<file path="src/rtl/display_event_scheduler_pkg.sv">
// Shared types and constants for the display event scheduler.
// Arbiter/converter state encodings and background tag values.
package display_event_scheduler_pkg;

  typedef enum logic {
    S_BG,
    S_EVT
  } arb_state_t;

  typedef enum logic [1:0] {
    CV_LOAD,
    CV_SHIFT,
    CV_DONE
  } cv_state_t;

  localparam logic [3:0] BG_TAG_X = 4'h1;
  localparam logic [3:0] BG_TAG_Y = 4'h0;
  localparam int         BCD_MAX  = 999;
  localparam int         CV_BITS  = 10;

endpackage

</file>
<file path="src/rtl/bin10_to_bcd_seq.sv">
// Iterative 10-bit binary to 3-digit BCD converter (double dabble).
// One conversion: load, ten add-3/shift steps, done.
module bin10_to_bcd_seq
  import display_event_scheduler_pkg::*;
(
  input  logic        clk,
  input  logic        rst,
  input  logic        start,
  input  logic [9:0]  bin,
  output logic        busy,
  output logic        done,
  output logic [11:0] bcd
);

  cv_state_t   st;
  logic [3:0]  cnt;
  logic [21:0] sr;
  logic [21:0] adj;
  logic [9:0]  sat;

  assign sat = (bin > 10'(BCD_MAX)) ? 10'(BCD_MAX) : bin;

  always_comb begin
    adj = sr;
    for (int d = 0; d < 3; d++) begin
      if (sr[10+4*d +: 4] >= 4'd5)
        adj[10+4*d +: 4] = sr[10+4*d +: 4] + 4'd3;
    end
  end

  always_ff @(posedge clk) begin
    if (rst) begin
      st   <= CV_LOAD;
      cnt  <= '0;
      sr   <= '0;
      bcd  <= '0;
      busy <= 1'b0;
      done <= 1'b0;
    end else begin
      done <= 1'b0;
      unique case (st)
        CV_LOAD: begin
          if (start) begin
            st   <= CV_SHIFT;
            sr   <= {12'd0, sat};
            cnt  <= '0;
            busy <= 1'b1;
          end
        end
        CV_SHIFT: begin
          sr  <= adj << 1;
          cnt <= cnt + 4'd1;
          if (cnt == 4'(CV_BITS - 1)) begin
            st   <= CV_DONE;
            bcd  <= adj[20:9];
            done <= 1'b1;
          end
        end
        CV_DONE: begin
          st   <= CV_LOAD;
          busy <= 1'b0;
        end
        default: st <= CV_LOAD;
      endcase
    end
  end

endmodule

</file>
<file path="src/rtl/display_event_scheduler.sv">
// Owns the seven-segment bus: BCD mouse coordinate in the background,
// fixed-priority preemptive event takeover with a hold timer.
module display_event_scheduler
  import display_event_scheduler_pkg::*;
#(
  parameter int NEV         = 2,
  parameter int HOLD_CYCLES = 33554432,
  parameter int CNT_W       = 26
) (
  input  logic              clk,
  input  logic              rst,
  input  logic              bg_sel,
  input  logic [9:0]        bg0_bin,
  input  logic [9:0]        bg1_bin,
  input  logic [NEV-1:0]    ev_pulse,
  input  logic [16*NEV-1:0] ev_nums,
  output logic [15:0]       nums,
  output logic [NEV-1:0]    ev_active,
  output logic              busy
);

  localparam int IW = (NEV > 1) ? $clog2(NEV) : 1;
  localparam logic [CNT_W-1:0] LAST = CNT_W'(HOLD_CYCLES - 1);

  arb_state_t       state;
  logic [IW-1:0]    w;
  logic [IW-1:0]    win;
  logic [NEV-1:0]   pending;
  logic [NEV-1:0]   cand;
  logic [NEV-1:0]   clr;
  logic [15:0]      val_q [NEV];
  logic [15:0]      win_val;
  logic [CNT_W-1:0] cnt;
  logic             any_cand;
  logic             pre;
  logic             grant;
  logic             restart;
  logic             release_bg;

  logic        cv_busy;
  logic        cv_done;
  logic [11:0] cv_bcd;
  logic        tag_q;
  logic [15:0] bg_nums;

  bin10_to_bcd_seq u_cv (
    .clk   (clk),
    .rst   (rst),
    .start (1'b1),
    .bin   (bg_sel ? bg0_bin : bg1_bin),
    .busy  (cv_busy),
    .done  (cv_done),
    .bcd   (cv_bcd)
  );

  // Tag is captured on the same edge the converter samples its input.
  always_ff @(posedge clk) begin
    if (rst) begin
      tag_q   <= 1'b0;
      bg_nums <= '0;
    end else begin
      if (!cv_busy)
        tag_q <= bg_sel;
      if (cv_done)
        bg_nums <= {tag_q ? BG_TAG_X : BG_TAG_Y, cv_bcd};
    end
  end

  always_comb begin
    cand     = pending | ev_pulse;
    any_cand = |cand;
    win      = '0;
    pre      = 1'b0;
    for (int i = NEV - 1; i >= 0; i--) begin
      if (cand[i])
        win = IW'(i);
    end
    for (int i = 0; i < NEV; i++) begin
      if (cand[i] && (IW'(i) < w))
        pre = 1'b1;
    end
    win_val = ev_pulse[win] ? ev_nums[16*win +: 16] : val_q[win];

    grant      = any_cand && ((state == S_BG) || pre ||
                 (!ev_pulse[w] && (cnt == LAST)));
    restart    = (state == S_EVT) && !pre && ev_pulse[w];
    release_bg = (state == S_EVT) && !pre && !ev_pulse[w] &&
                 (cnt == LAST) && !any_cand;

    clr = '0;
    if (grant)
      clr = NEV'(1) << win;
    else if (restart)
      clr = NEV'(1) << w;
  end

  always_ff @(posedge clk) begin
    if (rst) begin
      state     <= S_BG;
      w         <= '0;
      cnt       <= '0;
      pending   <= '0;
      nums      <= '0;
      ev_active <= '0;
      busy      <= 1'b0;
      for (int i = 0; i < NEV; i++)
        val_q[i] <= '0;
    end else begin
      for (int i = 0; i < NEV; i++) begin
        if (ev_pulse[i])
          val_q[i] <= ev_nums[16*i +: 16];
      end
      pending <= cand & ~clr;
      unique case (1'b1)
        grant: begin
          state     <= S_EVT;
          w         <= win;
          cnt       <= '0;
          nums      <= win_val;
          ev_active <= NEV'(1) << win;
          busy      <= 1'b1;
        end
        restart: begin
          cnt  <= '0;
          nums <= ev_nums[16*w +: 16];
        end
        release_bg: begin
          state     <= S_BG;
          nums      <= bg_nums;
          ev_active <= '0;
          busy      <= 1'b0;
        end
        default: begin
          if (state == S_EVT)
            cnt <= cnt + 1'b1;
          else
            nums <= bg_nums;
        end
      endcase
    end
  end

endmodule

</file>
<file path="config.mk">
export PLATFORM = asap7
export DESIGN_NAME = display_event_scheduler
export DESIGN_NICKNAME = d
export VERILOG_FILES = /design/src/rtl/display_event_scheduler_pkg.sv /design/src/rtl/bin10_to_bcd_seq.sv /design/src/rtl/display_event_scheduler.sv
export SDC_FILE = /design/constraint.sdc
export NUM_CORES = 1
export LEC_CHECK = 0
export BUFFER_PORTS_ARGS = -buffer_cell BUFx2_ASAP7_75t_R
export CAP_MARGIN = 15
export CORE_MARGIN = 1
export CORE_UTILIZATION = 45
export CORNER = TC
export DETAILED_ROUTE_END_ITERATION = 12
export PLACE_DENSITY_LB_ADDON = 0.2
export SLEW_MARGIN = 40
export SYNTH_ARGS = -nofsm -noshare
export SYNTH_HDL_FRONTEND = slang
export SYNTH_HIERARCHICAL = 1
export SYNTH_MINIMUM_KEEP_SIZE = 0
export SYNTH_SLANG_ARGS = --single-unit
</file>
<file path="constraint.sdc">
# times in ps, capacitances in fF
create_clock -name clk -period 430 [get_ports clk]
set_clock_uncertainty 10 [all_clocks]
set_input_delay 21.5 -clock clk [delete_from_list [all_inputs] [get_ports clk]]
set_output_delay 21.5 -clock clk [all_outputs]
set_load 1 [all_outputs]
</file>
==> impl_metrics.json, run 1 <==
{
  "num_vias": 8243,
  "synthesis.area_um2": 106,
  "syn2layout_area_growth_pct": 18.8,
  "multiInputGateArea_um2": 57.6,
  "die_w_um": 17.3,
  "crit_path_frequent_cell": "OR5x1",
  "die-area_um2": 300,
  "routed_wl_um": 2320,
  "tightestPinTransition_ps": 167,
  "num-fill-cells": 1145,
  "antennaDiodeCount": 0,
  "globalplace.congestion": 0.557,
  "worst_setup_path_start_kind": "register",
  "r2r_slack_ps": 12,
  "wl_per_cell_um": 2.10,
  "core_um2": 231,
  "antenna_left": 0,
  "clock_path_buffers": 2,
  "numClockSinks": 136,
  "yosys.area.top_type": "DFFHQNx1",
  "cp.required_ps": 483,
  "rsz0062_at_grt": "false",
  "setup_violations": 0,
  "holdWs_ps": 3.90,
  "yosys.area.top_type_share": 0.375,
  "slowest_stage": "OR5x2",
  "power.leakage_uw": 0.110,
  "timing.rr.end": "nums[4]",
  "fp-row-count": 56,
  "worst-path-buf-inv": 1,
  "layout_common_cells": "BUFx2, DFFHQNx1, OA211x2, INVx1, AO21x1",
  "synth.yosys.seq_area_share": 0.375,
  "layout_commonest_cell": "BUFx2",
  "clock_tree.root_cell": "BUFx4",
  "finalHoldViolations": 0,
  "arrival_ps": 472,
  "first_global_vias": 7750,
  "clock_latency_ps": 84,
  "critical_path_class": "register to register",
  "yosys_warnings": 33,
  "grt_usage": 0.0952,
  "endpoint_kind": "register",
  "final.setup.tns_ps": 0,
  "layout.area.seq_um2": 39.7,
  "finalMaxSlewViolations": 0,
  "start_util": 0.458,
  "cp_max_fo": 10,
  "dr.pass1.iters": 4,
  "hold_start": "ev_nums[10]",
  "numPortBuffers": 75,
  "die_y_um": 17.3,
  "slowest_delay_ps": 75,
  "drt_drc_violations_left": 0,
  "holdPathEnd": "nums[10]",
  "ys.flop_type": "DFFHQNx1",
  "timing.rr.start": "cnt[1]",
  "drt-initial-drc-count": 234,
  "outcome": "complete, no violations",
  "ys_types": 41,
  "maxSlewHeadroom": 0.478,
  "grt_overflow": 0,
  "power.density_nw_per_um2": 7900,
  "fin_cells": 1103,
  "ys_ff_latch": 136,
  "cts_htree_levels": 4,
  "period_needed_ps": 418,
  "grt_max_degree": 54,
  "max-cap-violations": 0,
  "num_io_pins": 76,
  "synth.avg_cell_area_um2": 0.130,
  "path_cells": "OR5x1 -> OR5x1 -> OR5x2 -> NAND2x2 -> BUFx3 -> AOI21x1 -> AOI221x1",
  "placed_cells": 956,
  "min_path_cells": 5,
  "tritoncts.num_buffers": 17,
  "r2r_cells": 7,
  "clk_pin_slew_ps": 15,
  "grt_pass1_wl_um": 3790,
  "syn_inst": 814,
  "via_per_inst": 7.47,
  "hold_path.class": "primary input to register",
  "synth.area.top_cells": "DFFHQNx1, OA211x2, AO21x1",
  "hpwlAfterDp_um": 1550,
  "cts_tree": "done",
  "fin_crit_sh": 0.973,
  "fmax_ghz": 2.39,
  "drive_above_1_share": 0.452,
  "ir_drop_uv": 3020,
  "async_flop_share": 0,
  "crit_family": "simple AND/OR/NAND/NOR gates",
  "nNetsFinal": 1035
}
[sequential cells by signal (all words and copies together), names as in the netlist]
| name | count |
|---|---|
| u_cv/done | 1 |
| cnt | 26 |
| u_cv/st | 2 |
| w | 1 |
| u_cv/sr | 22 |
| u_cv/busy | 1 |
| pending | 2 |
| bg_nums | 13 |
| val_q | 32 |
| tag_q | 1 |
| u_cv/bcd | 12 |
| nums | 16 |
| u_cv/cnt | 4 |
| state | 1 |
| ev_active | 2 |
[metal layers]
layer	GRT usage	share of wire	wire length, um
M2	0.221	0.40	922
M3	0.194	0.49	1150
M4	0.0226	0.081	187
M5	0.0268	0.027	62
M6	0	0	0
M7	0	0	0
[worst max-delay path by stage]
stage | endpoint | start | cells past startpoint | slack, ps
after global placement | cnt[13] | cnt[1] | 5 | 10
after CTS | nums[3] | cnt[1] | 7 | 17
after floorplan | nums[12] | cnt[0] | 7 | 60
final | nums[4] | cnt[1] | 7 | 12
after detailed placement | cnt[3] | cnt[1] | 5 | 1
after global routing | nums[4] | cnt[1] | 7 | 2
[cell families (layout without fill, tap and decap cells)]
kind of cell | Yosys count | after routing | share of synthesized area
flip-flops | 136 | 136 | 0.375
AO/OA/AOI/OAI | 313 | 313 | 0.350
other | 1 | 4 | 0.000413
buffers and inverters | 143 | 317 | 0.0799
XOR/XNOR | 5 | 5 | 0.00758
AND/OR/NAND/NOR | 216 | 216 | 0.187
[synth_stat cells (all sizes together), types with 18 or more instances]
library cell  number
OA211            102
AO21              65
INV               82
BUF               61
OAI21             26
OA21              32
AOI21             21
DFFHQN           136
AND2              37
AO32              18
NAND2             65
OR3               25
NOR2              21
OR2               23
[area by class of cell]
type | instances | share of cell area
well taps | 112 | 0.0260
flip-flops and latches | 136 | 0.316
repair buffers | 203 | 0.120
clock buffers | 23 | 0.0407
tie cells | 4 | 0.00139
clock inverters | 9 | 0.00835
multi-input cells | 534 | 0.459
inverters | 82 | 0.0291
[power by group]
group          total (uW)  internal (uW)  switching (uW)
combinational         156           78.6            77.8
clock                 427            261             166
sequential            409            396            13.0
total                 992            736             257
[per-stage QoR]
| step | util | total power [uW] | setup slack (ps) | area (um2) |
|---|---|---|---|---|
| floorplan | - | 531 | 59.7 | 106 |
| global placement | 0.480 | 556 | 10.0 | 111 |
| detailed placement | 0.480 | 557 | 1.15 | 111 |
| CTS | 0.542 | 994 | 16.7 | 125 |
| global route | 0.544 | 1010 | 1.84 | 126 |
| finish | 0.544 | 992 | 11.6 | 126 |
[tightest hold or removal path: cells and delay by family]
family / cells / cell delay [ps]
compound gates: 3 / 51
buf+inv: 2 / 35
[timing repair]
item                                   CTS  global route
setup endpoints to repair               10             0
hold buffers                           112             1
endpoints found under the hold margin   62             1
gates resized for setup                  1             0
setup buffers                            0             0
Note: power is estimated with default switching activity, not from simulation.
==> run 2: changes to the inputs <==
--- a/config.mk
+++ b/config.mk
@@ -15,6 +15,4 @@
 export SLEW_MARGIN = 40
 export SYNTH_ARGS = -nofsm -noshare
 export SYNTH_HDL_FRONTEND = slang
-export SYNTH_HIERARCHICAL = 1
-export SYNTH_MINIMUM_KEEP_SIZE = 0
 export SYNTH_SLANG_ARGS = --single-unit
==> run 2 against run 1 <==
Effect of this change: hold slack lost 0.33 ps; via count shrank 1.7%; synthesized cell count shrank 1.5%; sequential cell count is the same; largest cell class unchanged; combinational power grew 7%; die area shrank 0.24%; utilization grew 0.59 points; sequential share of layout area shrank 0.33 points; worst setup slack gained 31 ps; highest routed layer unchanged; synthesized area shrank 0.28%.
==> impl_metrics.json, run 2 <==
{
  "final_util": 0.550,
  "crit_family": "simple AND/OR/NAND/NOR gates",
  "num_io_pins": 76,
  "tightestPinTransition_ps": 187,
  "via_per_inst": 7.29,
  "pre_cts_ws_ps": 46.2,
  "clock_tree.root_cell": "BUFx4",
  "synth_commonest_cells": "DFFHQNx1, INVx1, OA211x2, NAND2x1, AO21x1",
  "antenna_left": 0,
  "core_um2": 231,
  "layout_commonest_cell": "BUFx2",
  "syn_inst": 802,
  "cts_htree_levels": 4,
  "ys_types": 38,
  "final.setup.tns_ps": 0,
  "synth.avg_cell_area_um2": 0.132,
  "top_regs": "val_q x32, cnt x26, u_cv.sr x22",
  "globalplace.congestion": 0.562,
  "cp_max_fo": 17,
  "ys_ff_latch": 136,
  "clock_path_buffers": 2,
  "ys.flop_type": "DFFHQNx1",
  "period_needed_ps": 387,
  "fin_crit_sh": 0.901,
  "setup_violations": 0,
  "yosys_warnings": 1,
  "synthesis.area_um2": 106,
  "start_util": 0.457,
  "maxSlewHeadroom": 0.415,
  "multiInputGateArea_um2": 57.4,
  "finalMaxSlewViolations": 0,
  "drive_above_1_share": 0.465,
  "dr.pass1.iters": 4,
  "path_cells": "OR5x1 -> OR5x1 -> OR2x2 -> OAI21x1 -> AO222x2 -> OA221x2",
  "cts_tree": "done",
  "tritoncts.num_buffers": 17,
  "slowest_stage": "OAI21x1",
  "setup_ws_ps": 42.6,
  "yosysMostFrequentCell": "DFFHQNx1",
  "power.leakage_uw": 0.111,
  "route.m3.wl_um": 1160,
  "drt_drc_violations_left": 0,
  "die_w_um": 17.3,
  "clk_pin_slew_ps": 16,
  "wl_per_cell_um": 2.01,
  "layout_common_cells": "BUFx2, DFFHQNx1, INVx1, OA211x2, NAND2x1",
  "slowest_delay_ps": 69,
  "arrival_ps": 446,
  "endpoint_kind": "register",
  "wl_m2_um": 844,
  "yosys.area.top_type": "DFFHQNx1",
  "numPortBuffers": 75,
  "die-area_um2": 300,
  "die_y_um": 17.3,
  "grt_max_degree": 46,
  "largest_register_ffs": 32,
  "synth_nets": 859,
  "num-fill-cells": 1146,
  "cp.required_ps": 489,
  "rsz0062_at_grt": "false",
  "crit_path_frequent_cell": "OR5x1",
  "routed_wl_um": 2240,
  "fp-row-count": 56,
  "critical_path_class": "register to register",
  "worst-path-buf-inv": 0,
  "ir_drop_uv": 3600,
  "synth.area.top_cells": "DFFHQNx1, OA211x2, NAND2x1",
  "cts_resized": 0,
  "num_vias": 8105,
  "clock_latency_ps": 84,
  "hpwlAfterDp_um": 1530,
  "max-cap-violations": 0,
  "grt_usage": 0.0931,
  "antennaDiodeCount": 0,
  "grt_pass1_wl_um": 3690,
  "nNetsFinal": 1044,
  "regMostFlops": "val_q",
  "wl_m4_um": 182,
  "hold_path.class": "primary input to register",
  "fmax_ghz": 2.58,
  "finalPower_uw": 1000,
  "layout.area.seq_um2": 39.7,
  "worst_setup_path_start_kind": "register",
  "first_global_vias": 7866,
  "drt-initial-drc-count": 202,
  "yosys.area.top_type_share": 0.376,
  "syn2layout_area_growth_pct": 20.4,
  "synth.yosys.seq_area_share": 0.376,
  "numClockSinks": 136,
  "outcome": "complete, no violations",
  "grt_overflow": 0,
  "power.density_nw_per_um2": 7870,
  "finalHoldViolations": 0,
  "async_flop_share": 0
}
run 2: changes by cell type after synthesis, sizes merged, moves of 8 or more:
cell	before	now
AO32	18	1
AO21	65	56
AOI21	21	34
AND3	13	27
AO222	0	12
OA21	32	24
OR2	23	33
AOI221	14	2
OA221	0	12
OA211	102	76
run 2: path summary, 6_finish.rpt:
path,start,to,slack (ps),depth (start not counted)
worst max-delay path,cnt[8],nums[2],43,6
worst min register to register,u_cv.sr[8],u_cv.sr[8],50,1
worst max register to register,cnt[8],nums[2],43,6
worst min-delay path,ev_nums[5],val_q[0][5],4,6
run 2: final cells by class:
type                            instances  area share
Clock inverter                          9     0.00987
Inverter                               87      0.0301
Multi-Input combinational cell        521       0.452
Tap cell                              112      0.0257
Sequential cell                       136       0.312
Timing Repair Buffer                  224       0.130
Clock buffer                           23      0.0399
run 2: power breakdown:
group	switching [uW]	leakage [uW]	internal, uW	total, uW
Clock	166	0.00869	259	425
Sequential	11.1	0.0303	396	407
Combinational	82.8	0.0720	84.2	167
Total	260	0.111	740	1000
run 2: cells by family (layout without fill, tap and decap cells):
kind of cell	after synthesis	count (layout)	share of synthesized area
simple gates	225	225	0.192
compound gates	286	286	0.337
buf+inv	145	343	0.0799
xor+xnor	10	10	0.0152
flops	136	136	0.376
run 2: timing repair:
item / CTS / global route
hold buffers: 128 / 7
endpoints found under the hold margin: 53 / 7
endpoints found under the setup margin: 0 / 0
setup buffers: 0 / 0
run 2: metal layers:
metal / vias to the layer above / GRT usage / part of all wire
M1: 3225 / - / -
M4: 57 / 0.0283 / 0.081
M2: 4405 / 0.203 / 0.38
M3: 418 / 0.197 / 0.52
M7: - / 0 / 0
M6: 0 / 0 / 0
M5: 0 / 0.0234 / 0.026
run 2: metrics by stage:
stage | area, um2 | cells | hold slack (ps)
after detailed placement | 111 | 945 | 42.3
after CTS | 127 | 1105 | 0.0639
after floorplan | 106 | 802 | 20.8
after global placement | 111 | 945 | 42.3
final | 127 | 1112 | 3.57
after global routing | 127 | 1112 | 0.412
run 2: tightest hold or removal path: stages:
cell	delay, ps
BUFx2	15
BUFx2	17
BUFx2	19
INVx1	10
BUFx2	19
AOI21x1	9
